File: src/rtl/nist_pkg.sv
// Shared definitions for the entropy front-end and the NIST test stage.
package nist_pkg;
  // Conditioning mode encodings (2'b11 is reserved and behaves as bypass)
  localparam logic [1:0] MODE_BYPASS = 2'b00;
  localparam logic [1:0] MODE_VN     = 2'b01;
  localparam logic [1:0] MODE_XOR    = 2'b10;

  // Defaults shared with the test stage so sequence lengths always match
  localparam int SEQ_LEN_DEF   = 1024;
  localparam int RUN_LIMIT_DEF = 32;
endpackage

File: src/rtl/rnd_health_rct.sv
// Repetition-count health test: counts consecutive equal samples and raises
// a sticky alarm once the run reaches RUN_LIMIT. Cleared only by rst.
module rnd_health_rct #(
  parameter int RUN_LIMIT = 32
) (
  input  logic clk,
  input  logic rst,
  input  logic smp,
  input  logic smp_vld,
  output logic stuck
);
  localparam int RW = $clog2(RUN_LIMIT + 1);
  localparam logic [RW-1:0] LIM = RW'(RUN_LIMIT);

  logic [RW-1:0] run;
  logic          prev;

  // run counter (saturating) and sticky alarm; run==0 marks "no previous sample"
  always_ff @(posedge clk) begin
    if (rst) begin
      run   <= '0;
      prev  <= 1'b0;
      stuck <= 1'b0;
    end else begin
      if (smp_vld) begin
        prev <= smp;
        if (run == '0 || smp != prev) run <= RW'(1);
        else if (run != LIM)          run <= run + 1'b1;
      end
      if (run == LIM) stuck <= 1'b1;
    end
  end
endmodule

File: src/rtl/rnd_conditioner.sv
// Entropy front-end: 2-flop synchroniser, optional von Neumann / XOR-pair
// debiasing, sequence framing and a repetition-count stuck alarm.
module rnd_conditioner
  import nist_pkg::*;
#(
  parameter int SEQ_LEN   = SEQ_LEN_DEF,
  parameter int RUN_LIMIT = RUN_LIMIT_DEF
) (
  input  logic                       clk,
  input  logic                       rst,
  input  logic                       RND_raw,
  input  logic [1:0]                 mode,
  output logic                       RND_out,
  output logic                       RND_valid,
  output logic                       seq_start,
  output logic                       seq_done,
  output logic [$clog2(SEQ_LEN)-1:0] bit_cnt,
  output logic                       stuck
);
  localparam int CW = $clog2(SEQ_LEN);
  localparam logic PH_FIRST  = 1'b0;
  localparam logic PH_SECOND = 1'b1;

  logic          s1, s;
  logic [1:0]    vld_pipe;   // s is a real sample only once the sync chain refilled
  logic          s_vld;
  logic [1:0]    mode_q, mode_eff;
  logic          phase, phase_eff, phase_nxt;
  logic          a, a_nxt;
  logic          emit, emit_bit;
  logic          vld_q;
  logic [CW-1:0] cnt_nxt;    // index the next emitted bit will carry

  assign s_vld = vld_pipe[1];

  // two-flop synchroniser for the asynchronous raw pin
  always_ff @(posedge clk) begin
    if (rst) begin
      s1       <= 1'b0;
      s        <= 1'b0;
      vld_pipe <= '0;
    end else begin
      s1       <= RND_raw;
      s        <= s1;
      vld_pipe <= {vld_pipe[0], 1'b1};
    end
  end

  rnd_health_rct #(.RUN_LIMIT(RUN_LIMIT)) u_rct (
    .clk     (clk),
    .rst     (rst),
    .smp     (s),
    .smp_vld (s_vld),
    .stuck   (stuck)
  );

  // The sample processed in the seq_done cycle is the first of the next
  // sequence, so it must already see the newly loaded mode and a fresh pair.
  assign mode_eff  = seq_done ? mode : mode_q;
  assign phase_eff = seq_done ? PH_FIRST : phase;

  // pair FSM next-state and emit decision
  always_comb begin
    emit      = 1'b0;
    emit_bit  = s;
    phase_nxt = phase_eff;
    a_nxt     = a;
    if (s_vld && !stuck) begin
      case (mode_eff)
        MODE_VN, MODE_XOR: begin
          if (phase_eff == PH_FIRST) begin
            a_nxt     = s;
            phase_nxt = PH_SECOND;
          end else begin
            phase_nxt = PH_FIRST;
            if (mode_eff == MODE_VN) begin
              emit     = a ^ s;   // only unequal pairs emit; (0,1)->0, (1,0)->1
              emit_bit = a;
            end else begin
              emit     = 1'b1;
              emit_bit = a ^ s;
            end
          end
        end
        default: begin
          emit      = 1'b1;
          emit_bit  = s;
          phase_nxt = PH_FIRST;
        end
      endcase
    end
  end

  // mode latch and pair state
  always_ff @(posedge clk) begin
    if (rst) begin
      mode_q <= mode;
      phase  <= PH_FIRST;
      a      <= 1'b0;
    end else begin
      if (seq_done) mode_q <= mode;
      phase <= phase_nxt;
      a     <= a_nxt;
    end
  end

  // output register and framing counter
  always_ff @(posedge clk) begin
    if (rst) begin
      RND_out <= 1'b0;
      vld_q   <= 1'b0;
      bit_cnt <= '0;
      cnt_nxt <= '0;
    end else begin
      vld_q <= emit;
      if (emit) begin
        RND_out <= emit_bit;
        bit_cnt <= cnt_nxt;
        cnt_nxt <= cnt_nxt + 1'b1;
      end
    end
  end

  // stuck masks a strobe already sitting in the output register
  assign RND_valid = vld_q & ~stuck;
  assign seq_start = RND_valid & (bit_cnt == '0);
  assign seq_done  = RND_valid & (bit_cnt == CW'(SEQ_LEN - 1));
endmodule

File: config.mk
export PLATFORM = ihp-sg13g2
export DESIGN_NAME = rnd_conditioner
export DESIGN_NICKNAME = d
export VERILOG_FILES = /design/src/rtl/nist_pkg.sv /design/src/rtl/rnd_health_rct.sv /design/src/rtl/rnd_conditioner.sv
export SDC_FILE = /design/constraint.sdc
export NUM_CORES = 1
export LEC_CHECK = 0
export BUFFER_PORTS_ARGS = -buffer_cell sg13g2_buf_2
export CORE_MARGIN = 30
export CORE_UTILIZATION = 45
export CTS_CLUSTER_SIZE = 7
export DETAILED_ROUTE_END_ITERATION = 16
export GPL_ROUTABILITY_DRIVEN = 0
export GPL_TIMING_DRIVEN = 0
export SYNTH_ARGS = -nofsm -noshare
export SYNTH_HDL_FRONTEND = slang
export SYNTH_HIERARCHICAL = 1
export SYNTH_SLANG_ARGS = --single-unit
File: constraint.sdc
create_clock -name clk -period 1.7 [get_ports clk]
set_input_delay 0 -clock clk [delete_from_list [all_inputs] [get_ports clk]]
set_output_delay 0 -clock clk [all_outputs]
set_load 0.01 [all_outputs]
-- Word level (Yosys, flattened, before mapping)
Index checks and enable logic that the tools add are counted.
- RAM bits: 0
- logic and storage cells: 54
- latch bits: 0
- memories: 0
- register bits after elaboration: 38
- memory bits (read-only): 0
- input bits: 5
- bitwise gates (word level): 6
- multiplexer cells: 17
- shift operators: 0
- $lt $le $gt $ge: 0
- divide/modulo/power cells: 0
- reduce and logical (&&, ||, !) cells: 9
- add/sub/neg operators: 2
- multipliers: 0
- equality and inequality tests: 6
- operators with widths (kind ; count):
    $mux W1 ; 13
    $mux W6 ; 2
    $add A10 B1 Y10 const B ; 1
    $eq A10 B10 Y1 const B ; 1
    $logic_not A10 Y1 ; 1
    $add A6 B1 Y6 const B ; 1
    $eq A6 B6 Y1 const B ; 1
    $logic_not A6 Y1 ; 1
    $ne A6 B6 Y1 const B ; 1
    $mux W2 ; 2
    $and A1 B1 Y1 ; 3
    $reduce_and A3 Y1 ; 1
    $eq A2 B1 Y1 const B ; 1
    $eq A2 B2 Y1 const B ; 1
    $not A1 Y1 ; 2
    $reduce_and A2 Y1 ; 1
    $reduce_bool A2 Y1 ; 1
    $reduce_or A2 Y1 ; 1
    $logic_and A1 B1 Y1 ; 1
    $logic_not A1 Y1 ; 1
    $logic_or A1 B1 Y1 ; 1
    $ne A1 B1 Y1 ; 1
    $xor A1 B1 Y1 ; 1

-- Depth between registers and ports, before layout
Gate-level depths: netlist (run 1).
- depth after elaboration: 9
- depth in mapped cells: 7
- depth with buffers taken out: 5

-- Hierarchy
Netlist (run 1), hierarchy kept.
- modules (own cells, without submodules) (module ; area an instance (um^2) ; instances ; cells an instance ; seq. area each (um^2)):
    rnd_conditioner ; 2975.5 ; 1 ; 166 ; 1469.7
    rnd_health_rct ; 765.7 ; 1 ; 46 ; 391.9

-- Least setup slack after synthesis (run 1)
Ideal clock, no wire load.
- path type: register -> register
- from: reg bit_cnt[4]
- to: reg bit_cnt[6]
- stages on the path, launching flop included: 8
- arrival time: 1306 ps
- setup slack: 272 ps
- path buffers: 2
- cells stage by stage: dfrbpq_1 nand4_1 nor4_2 mux2_2 buf_8 nand2_2 buf_8 mux2_1
- cells in the longest elaborated chain, start to end: 8
- ends and longest elaborated chain (what ; line ; source):
    from (decl) ; rnd_conditioner.sv:17 ; output logic [$clog2(SEQ_LEN)-1:0] bit_cnt,
    from (signal assigned) ; rnd_conditioner.sv:118 ; bit_cnt <= cnt_nxt;
    $eq A10 B10 Y1 (*) ; rnd_conditioner.sv:127 ; assign seq_done = RND_valid & (bit_cnt == CW'(SEQ_LEN - 1));
    $and A1 B1 Y1 (*) ; rnd_conditioner.sv:127 ;
    net seq_done ; rnd_conditioner.sv:16 ; output logic seq_done,
    $mux W2 ; n/a ;
    $eq A2 B1 Y1 ; rnd_conditioner.sv:69, rnd_conditioner.sv:76 ;
    $mux W1 ; rnd_conditioner.sv:76 ; if (mode_eff == MODE_VN) begin
    $mux W1 ; rnd_conditioner.sv:71 ; if (phase_eff == PH_FIRST) begin
    $mux W1 (*) ; rnd_conditioner.sv:69 ; case (mode_eff)
    $mux W1 (*) ; rnd_conditioner.sv:68 ; if (s_vld && !stuck) begin
The timed path passes the listed nets; every way through them passes the cells marked *.
A chain may end at the register's enable or synchronous reset.

-- Worst setup path in the final report (run 1)
- from: reg bit_cnt[4]
- to: reg bit_cnt[4]
- cells in the longest elaborated chain, start to end: 8
- ends and longest elaborated chain (what ; line):
    $eq A10 B10 Y1 (*) ; rnd_conditioner.sv:127
    $and A1 B1 Y1 (*) ; rnd_conditioner.sv:127
    $mux W2 ; n/a
    $eq A2 B1 Y1 ; rnd_conditioner.sv:69, rnd_conditioner.sv:76
    $mux W1 ; rnd_conditioner.sv:76
    $mux W1 ; rnd_conditioner.sv:71
    $mux W1 (*) ; rnd_conditioner.sv:69
    $mux W1 (*) ; rnd_conditioner.sv:68
Every way passes the cells marked *; elsewhere a longest branch is shown, timed or not.

==> results.md, run 1 <==
* Status: finished clean
* Sequential-to-total area share from yosys stat at 0.498
* Wire length on Metal3 at 3050 um
* Final hold vios at 0
* Yosys top cell area share at 0.498
* First-pass GRT wire length at 10300 um
* Filler instances at 475
* Die Height at 151 um
* Design area at 4450 sq um
* Synth top area cells: dfrbpq_1 (50%), mux2_1 (7.3%), nor2b_1 (7.3%)
* DRT iter0 DRCs at 111
* IO Pins at 20
* Unique masters post-synth at 30
* Routed Wire Length at 6410 um
* DRC Markers at 0
* Final setup viols at 0
* Final clock skew at 3.91 ps
* Minimum clock period at 1530 ps
* Hold Path Class: reg2reg
* Die X at 151 um
* Clk buf depth at 2
* CP most frequent cell: buf_8
* Leading area contributor after synthesis: dfrbpq_1
* PD cells at 415 nW/um^2
* RSZ-0062 raised after global routing: false
* Nets@finish at 296
* CTS clock-pin slew for the worst setup and hold paths at 40 ps
* Wire length per cell at 22.0 um
* Switching Fraction at 0.169
* # rows at 24
* Max-fanout violation count at 0
* TritonCTS buffer count at 9
* # Max-Cap Violations at 0
* Critical path class: reg2reg
* Total core area at 8230 sq um
* CTS H-Tree Depth at 3
* Gate power share at 0.097
* VDD IR max at 3.95 mV
* Fraction of layout cells with a size suffix above 1 at 0.141
* Clk Latency, worst-skew pair at 220 ps
* # diodes at 0
* Pint at 1.54 mW
* Post-DP HPWL at 4860 um
* CP peak stage delay at 250 ps
* Fin util at 0.541
* Die area at 22900 sq um
* Final Hold Slack at 260 ps
* Mapped Cells at 212
* Max stage delay cell, worst path: nor4_2
* CP arrival at 1630 ps
* Final ANT Viol Nets at 0
* Mean Syn Cell Area at 17.6 sq um
* Gr usage total at 0.0409
* Area after DPL at 4230 sq um
* Initial antenna violation count at 0
* Tightest Pin Transition at 254 ps
* Post-Syn Area at 3740 sq um
* Worst setup EP type: register
* Vias at 1636
* Critical Path, Cell by Cell: nand4_1, nor4_2, mux2_2, buf_8, nand2_2, buf_8, buf_2, mux2_1
* Syn-to-layout area delta at 18.9%
* Remaining Overflow, GRT at 0
* Number of I/O port buffers at 19
* Seq cells post-synth at 38
* Starting Density at 0.455
* Share of total power in the clock network at 0.218
* Slew HR at 0.899
* Psw at 0.311 mW
* Setup crit start kind: register
* Number of global-route vias before repair at 1705
* Most frequent cells in the layout: dfrbpq_1 (38), tiehi (38), nor2b_1 (30)
* Leak at 252 nW
* Yosys Warn Count at 4
* Fin. max-slew vios at 0
* Pin count of the biggest net entering global routing at 9
* Number of clock sinks at 38
* Multi-input gate area at 1700 sq um
* Root buffer cell: buf_4
* Seq pwr share at 0.685
* Fmax at 655 MHz
* Tapcells at 0
* Tcrit/Tclk final at 0.899
* CTS tree: built
* Avg Vias per Cell at 5.62
* CP Max Fanout at 8
* Wl on Metal2 at 3230 um
* Drt pass-1 iters at 4
* Metal4 wire length at 126 um
* Required time worst endpoint at 1810 ps
* FF+latch area at 1860 sq um
-- worst max-delay path: cells and delay by family (launching register included) --
kind | cells | cell delay (ps)
muxes | 2 | 430
and+or+nand+nor | 3 | 460
DFF | 1 | 210
buffers and inverters | 3 | 310
-- power by group through the flow --
stage | clock (mW) | combinational [mW] | sequential [mW]
finish | 0.402 | 0.180 | 1.26
detailed placement | 0 | 0.173 | 1.28
global placement | 0 | 0.162 | 1.28
global route | 0.445 | 0.196 | 1.27
CTS | 0.417 | 0.179 | 1.26
floorplan | 0 | 0.134 | 1.27
-- per-layer routing --
| metal | part of all wire | global-route usage | vias to the layer above |
|---|---|---|---|
| Metal5 | 0 | 0 | - |
| Metal4 | 0.020 | 0 | 0 |
| Metal3 | 0.48 | 0.0701 | 26 |
| Metal2 | 0.50 | 0.0965 | 722 |
| Metal1 | - | - | 888 |
-- final timing paths --
| kind | cells past startpoint | slack (ps) | from | end |
|---|---|---|---|---|
| max | 8 | 170 | bit_cnt[4] | bit_cnt[4] |
| min | 1 | 260 | vld_pipe[0] | vld_pipe[1] |
| max reg2reg | 8 | 170 | bit_cnt[4] | bit_cnt[4] |
| min reg2reg | 1 | 260 | vld_pipe[0] | vld_pipe[1] |
-- area by class of cell --
class	instances	area share
Sequential cell	38	0.418
Multi-Input combinational cell	153	0.382
Timing Repair Buffer	32	0.0685
Tie cell	38	0.0620
Clock buffer	9	0.0294
Buffer	8	0.0241
Inverter	11	0.0135
Clock inverter	2	0.00245
-- synthesized netlist by cell type --
cell	n
or3_1	1
inv_1	11
nor2b_1	30
and2_1	1
o21ai_1	9
a21o_1	3
and3_1	2
nand3_1	11
nor4_1	4
mux2_2	5
nor2_1	13
xor2_1	2
and4_1	5
nand2_2	1
buf_1	5
a221oi_1	3
nand2b_1	7
a21oi_1	9
tiehi	2
xnor2_1	4
a22oi_1	3
nor3_1	3
nand4_1	7
dfrbpq_1	38
nand3b_1	2
mux2_1	15
nor2b_2	1
nor4_2	2
nand2_1	10
buf_8	3
-- logic make-up after synthesis --
| group | Yosys count | synth area share |
|---|---|---|
| compound gates | 27 | 0.0742 |
| flops | 38 | 0.498 |
| other cells | 2 | 0.00388 |
| buf+inv | 19 | 0.0446 |
| mux | 20 | 0.0994 |
| simple gates | 100 | 0.257 |
| xor+xnor | 6 | 0.0233 |
-- per-stage QoR --
step / total power [mW] / TNS (ps) / setup WS [ps] / cells
floorplan: 1.41 / 0 / 272 / 248
global route: 1.91 / 0 / 84.0 / 291
global placement: 1.44 / 0 / 120 / 267
CTS: 1.86 / 0 / 53.0 / 291
finish: 1.85 / 0 / 172 / 291
detailed placement: 1.45 / -798 / -118 / 275
-- state kept, by name, summed over array words and instances (netlist names) --
register / cells
phase: 1
u_rct/prev: 1
cnt_nxt: 10
RND_out: 1
mode_q: 2
s: 1
s1: 1
vld_q: 1
u_rct/run: 6
bit_cnt: 10
vld_pipe: 2
a: 1
u_rct/stuck: 1
-- timing repair --
action	in CTS	in global routing
gates resized for setup	0	1
setup endpoints to repair	8	7
hold buffers	4	0
endpoints found under the hold margin	6	0
pin swaps	1	0
setup buffers	1	0
No activity file was read; power rests on OpenSTA's default activity.
==> run 2: changes to the inputs <==
--- a/config.mk
+++ b/config.mk
@@ -12,6 +12,7 @@
 export DETAILED_ROUTE_END_ITERATION = 16
 export GPL_ROUTABILITY_DRIVEN = 0
 export GPL_TIMING_DRIVEN = 0
+export PLACE_DENSITY = 0.68
 export SYNTH_ARGS = -nofsm -noshare
 export SYNTH_HDL_FRONTEND = slang
 export SYNTH_HIERARCHICAL = 1
==> run 2 against run 1 <==
  * Global-route usage barely moved
  * Via count fell by 2.4%
  * Clock skew rose by 5.0 ps
  * Wire length fell by 1.2%
  * Final cell count did not move
  * First-iteration DRC count fell by 36%
  * Combinational power barely moved
  * Sequential share of layout area did not move
==> results.md, run 2 (synthesis results as in run 1) <==
* First-pass GRT wire length at 9920 um
* IO Pins at 20
* Pwr Total at 1.85 mW
* Max-fanout violation count at 0
* RSZ-0062 raised after global routing: false
* # rows at 24
* # Max-Cap Violations at 0
* Final ANT Viol Nets at 0
* CTS tree: built
* Fmax at 661 MHz
* Design area at 4450 sq um
* Final hold vios at 0
* Total core area at 8230 sq um
* Initial antenna violation count at 0
* Setup crit start kind: register
* Largest registers: bit_cnt: 10 flops, cnt_nxt: 10 flops, u_rct/run: 6 flops
* Post-DP HPWL at 4810 um
* Leak at 253 nW
* Number of global-route vias before repair at 1596
* Root buffer cell: buf_4
* Routed Wire Length at 6340 um
* Avg Vias per Cell at 5.48
* Hold Path Class: reg2reg
* Tapcells at 0
* Pin count of the biggest net entering global routing at 9
* Clk Latency, worst-skew pair at 240 ps
* Number of I/O port buffers at 19
* Drt pass-1 iters at 4
* Critical Path, Cell by Cell: nand4_1, nor4_2, mux2_2, buf_8, nand2_2, buf_8, buf_2, mux2_1
* Filler instances at 479
* Nets@finish at 296
* Tcrit/Tclk final at 0.890
* DRT iter0 DRCs at 71
* Remaining Overflow, GRT at 0
* Setup TNS at 0 ps
* Minimum clock period at 1510 ps
* DRC Markers at 0
* Fraction of layout cells with a size suffix above 1 at 0.141
* Metal4 wire length at 47 um
* Wl on Metal2 at 3340 um
* CP Max Fanout at 8
* PD cells at 417 nW/um^2
* Critical path class: reg2reg
* TritonCTS buffer count at 9
* Slew HR at 0.906
* Fin. max-slew vios at 0
* Final Hold Slack at 261 ps
* Wire length per cell at 21.8 um
* CP most frequent cell: buf_8
* CP arrival at 1630 ps
* Area after DPL at 4230 sq um
* Worst setup EP type: register
* Status: finished clean
* Die area at 22900 sq um
* Wire length on Metal3 at 2950 um
* Die X at 151 um
* CTS clock-pin slew for the worst setup and hold paths at 50 ps
* Syn-to-layout area delta at 18.9%
* Vias at 1596
* Max stage delay cell, worst path: nor4_2
* Number of clock sinks at 38
* CTS H-Tree Depth at 3
* CP peak stage delay at 240 ps
* Tightest Pin Transition at 235 ps
* Clk buf depth at 2
* Fin util at 0.541
* Most frequent cells in the layout: dfrbpq_1 (38), tiehi (38), nor2b_1 (30)
* Starting Density at 0.455
* Required time worst endpoint at 1820 ps
* Final clock skew at 8.95 ps
* # diodes at 0
* VDD IR max at 2.79 mV
* Die Height at 151 um
* Gr usage total at 0.0404
* Final setup viols at 0
[run 2: cell counts in the layout (fill, tap and decap cells not counted)]
Identical to the previous run, type by type.
[run 2: power breakdown]
part	switching (mW)	internal, mW	total, mW
sequential	0.0213	1.24	1.26
combinational	0.0867	0.0941	0.181
clock	0.212	0.197	0.409
[run 2: what timing repair did]
| action | 4_1_cts | 5_1_grt |
|---|---|---|
| hold buffers | 4 | 0 |
| setup buffers | 1 | 0 |
| gates cloned | 0 | 0 |
| setup endpoints to repair | 8 | 7 |
| endpoints found under the hold margin | 6 | 0 |
| resized for setup | 0 | 1 |
| pin swaps | 1 | 0 |
[run 2: area by class of cell]
cell class | instances | area [sq um] | area share
plain buffers | 8 | 107 | 0.0241
clock buffers | 9 | 131 | 0.0294
clock inverters | 2 | 10.9 | 0.00245
inverters | 11 | 59.9 | 0.0135
multi-input cells | 153 | 1700 | 0.382
flip-flops and latches | 38 | 1860 | 0.418
tie cells | 38 | 276 | 0.0620
repair buffers | 32 | 305 | 0.0685
[run 2: stage by stage]
step / setup WS [ps] / cells
after floorplan: 272 / 248
after global placement: 129 / 267
after detailed placement: -105 / 275
after CTS: 69.4 / 291
after global routing: 71.6 / 291
final: 187 / 291
[run 2: path summary, 6_finish.rpt]
kind               startpoint     endpoint  slack (ps)  cells past startpoint
setup reg to reg   bit_cnt[3]   bit_cnt[8]         190                      8
hold / removal    vld_pipe[0]  vld_pipe[1]         260                      1
hold reg to reg   vld_pipe[0]  vld_pipe[1]         260                      1
setup / recovery   bit_cnt[3]   bit_cnt[8]         190                      8
[run 2: per-layer routing]
layer,track usage,up-vias,part of all wire
Metal3,0.0660,20,0.47
Metal2,0.0995,688,0.53
Metal1,-,888,-
Metal5,0,-,0
Metal4,0,0,0.0074
[run 2: critical path, delay by kind of cell, from the launching register on]
kind                   cells  cell delay [ps]
DFF                        1              210
and+or+nand+nor            3              450
buffers and inverters      3              320
muxes                      2              430
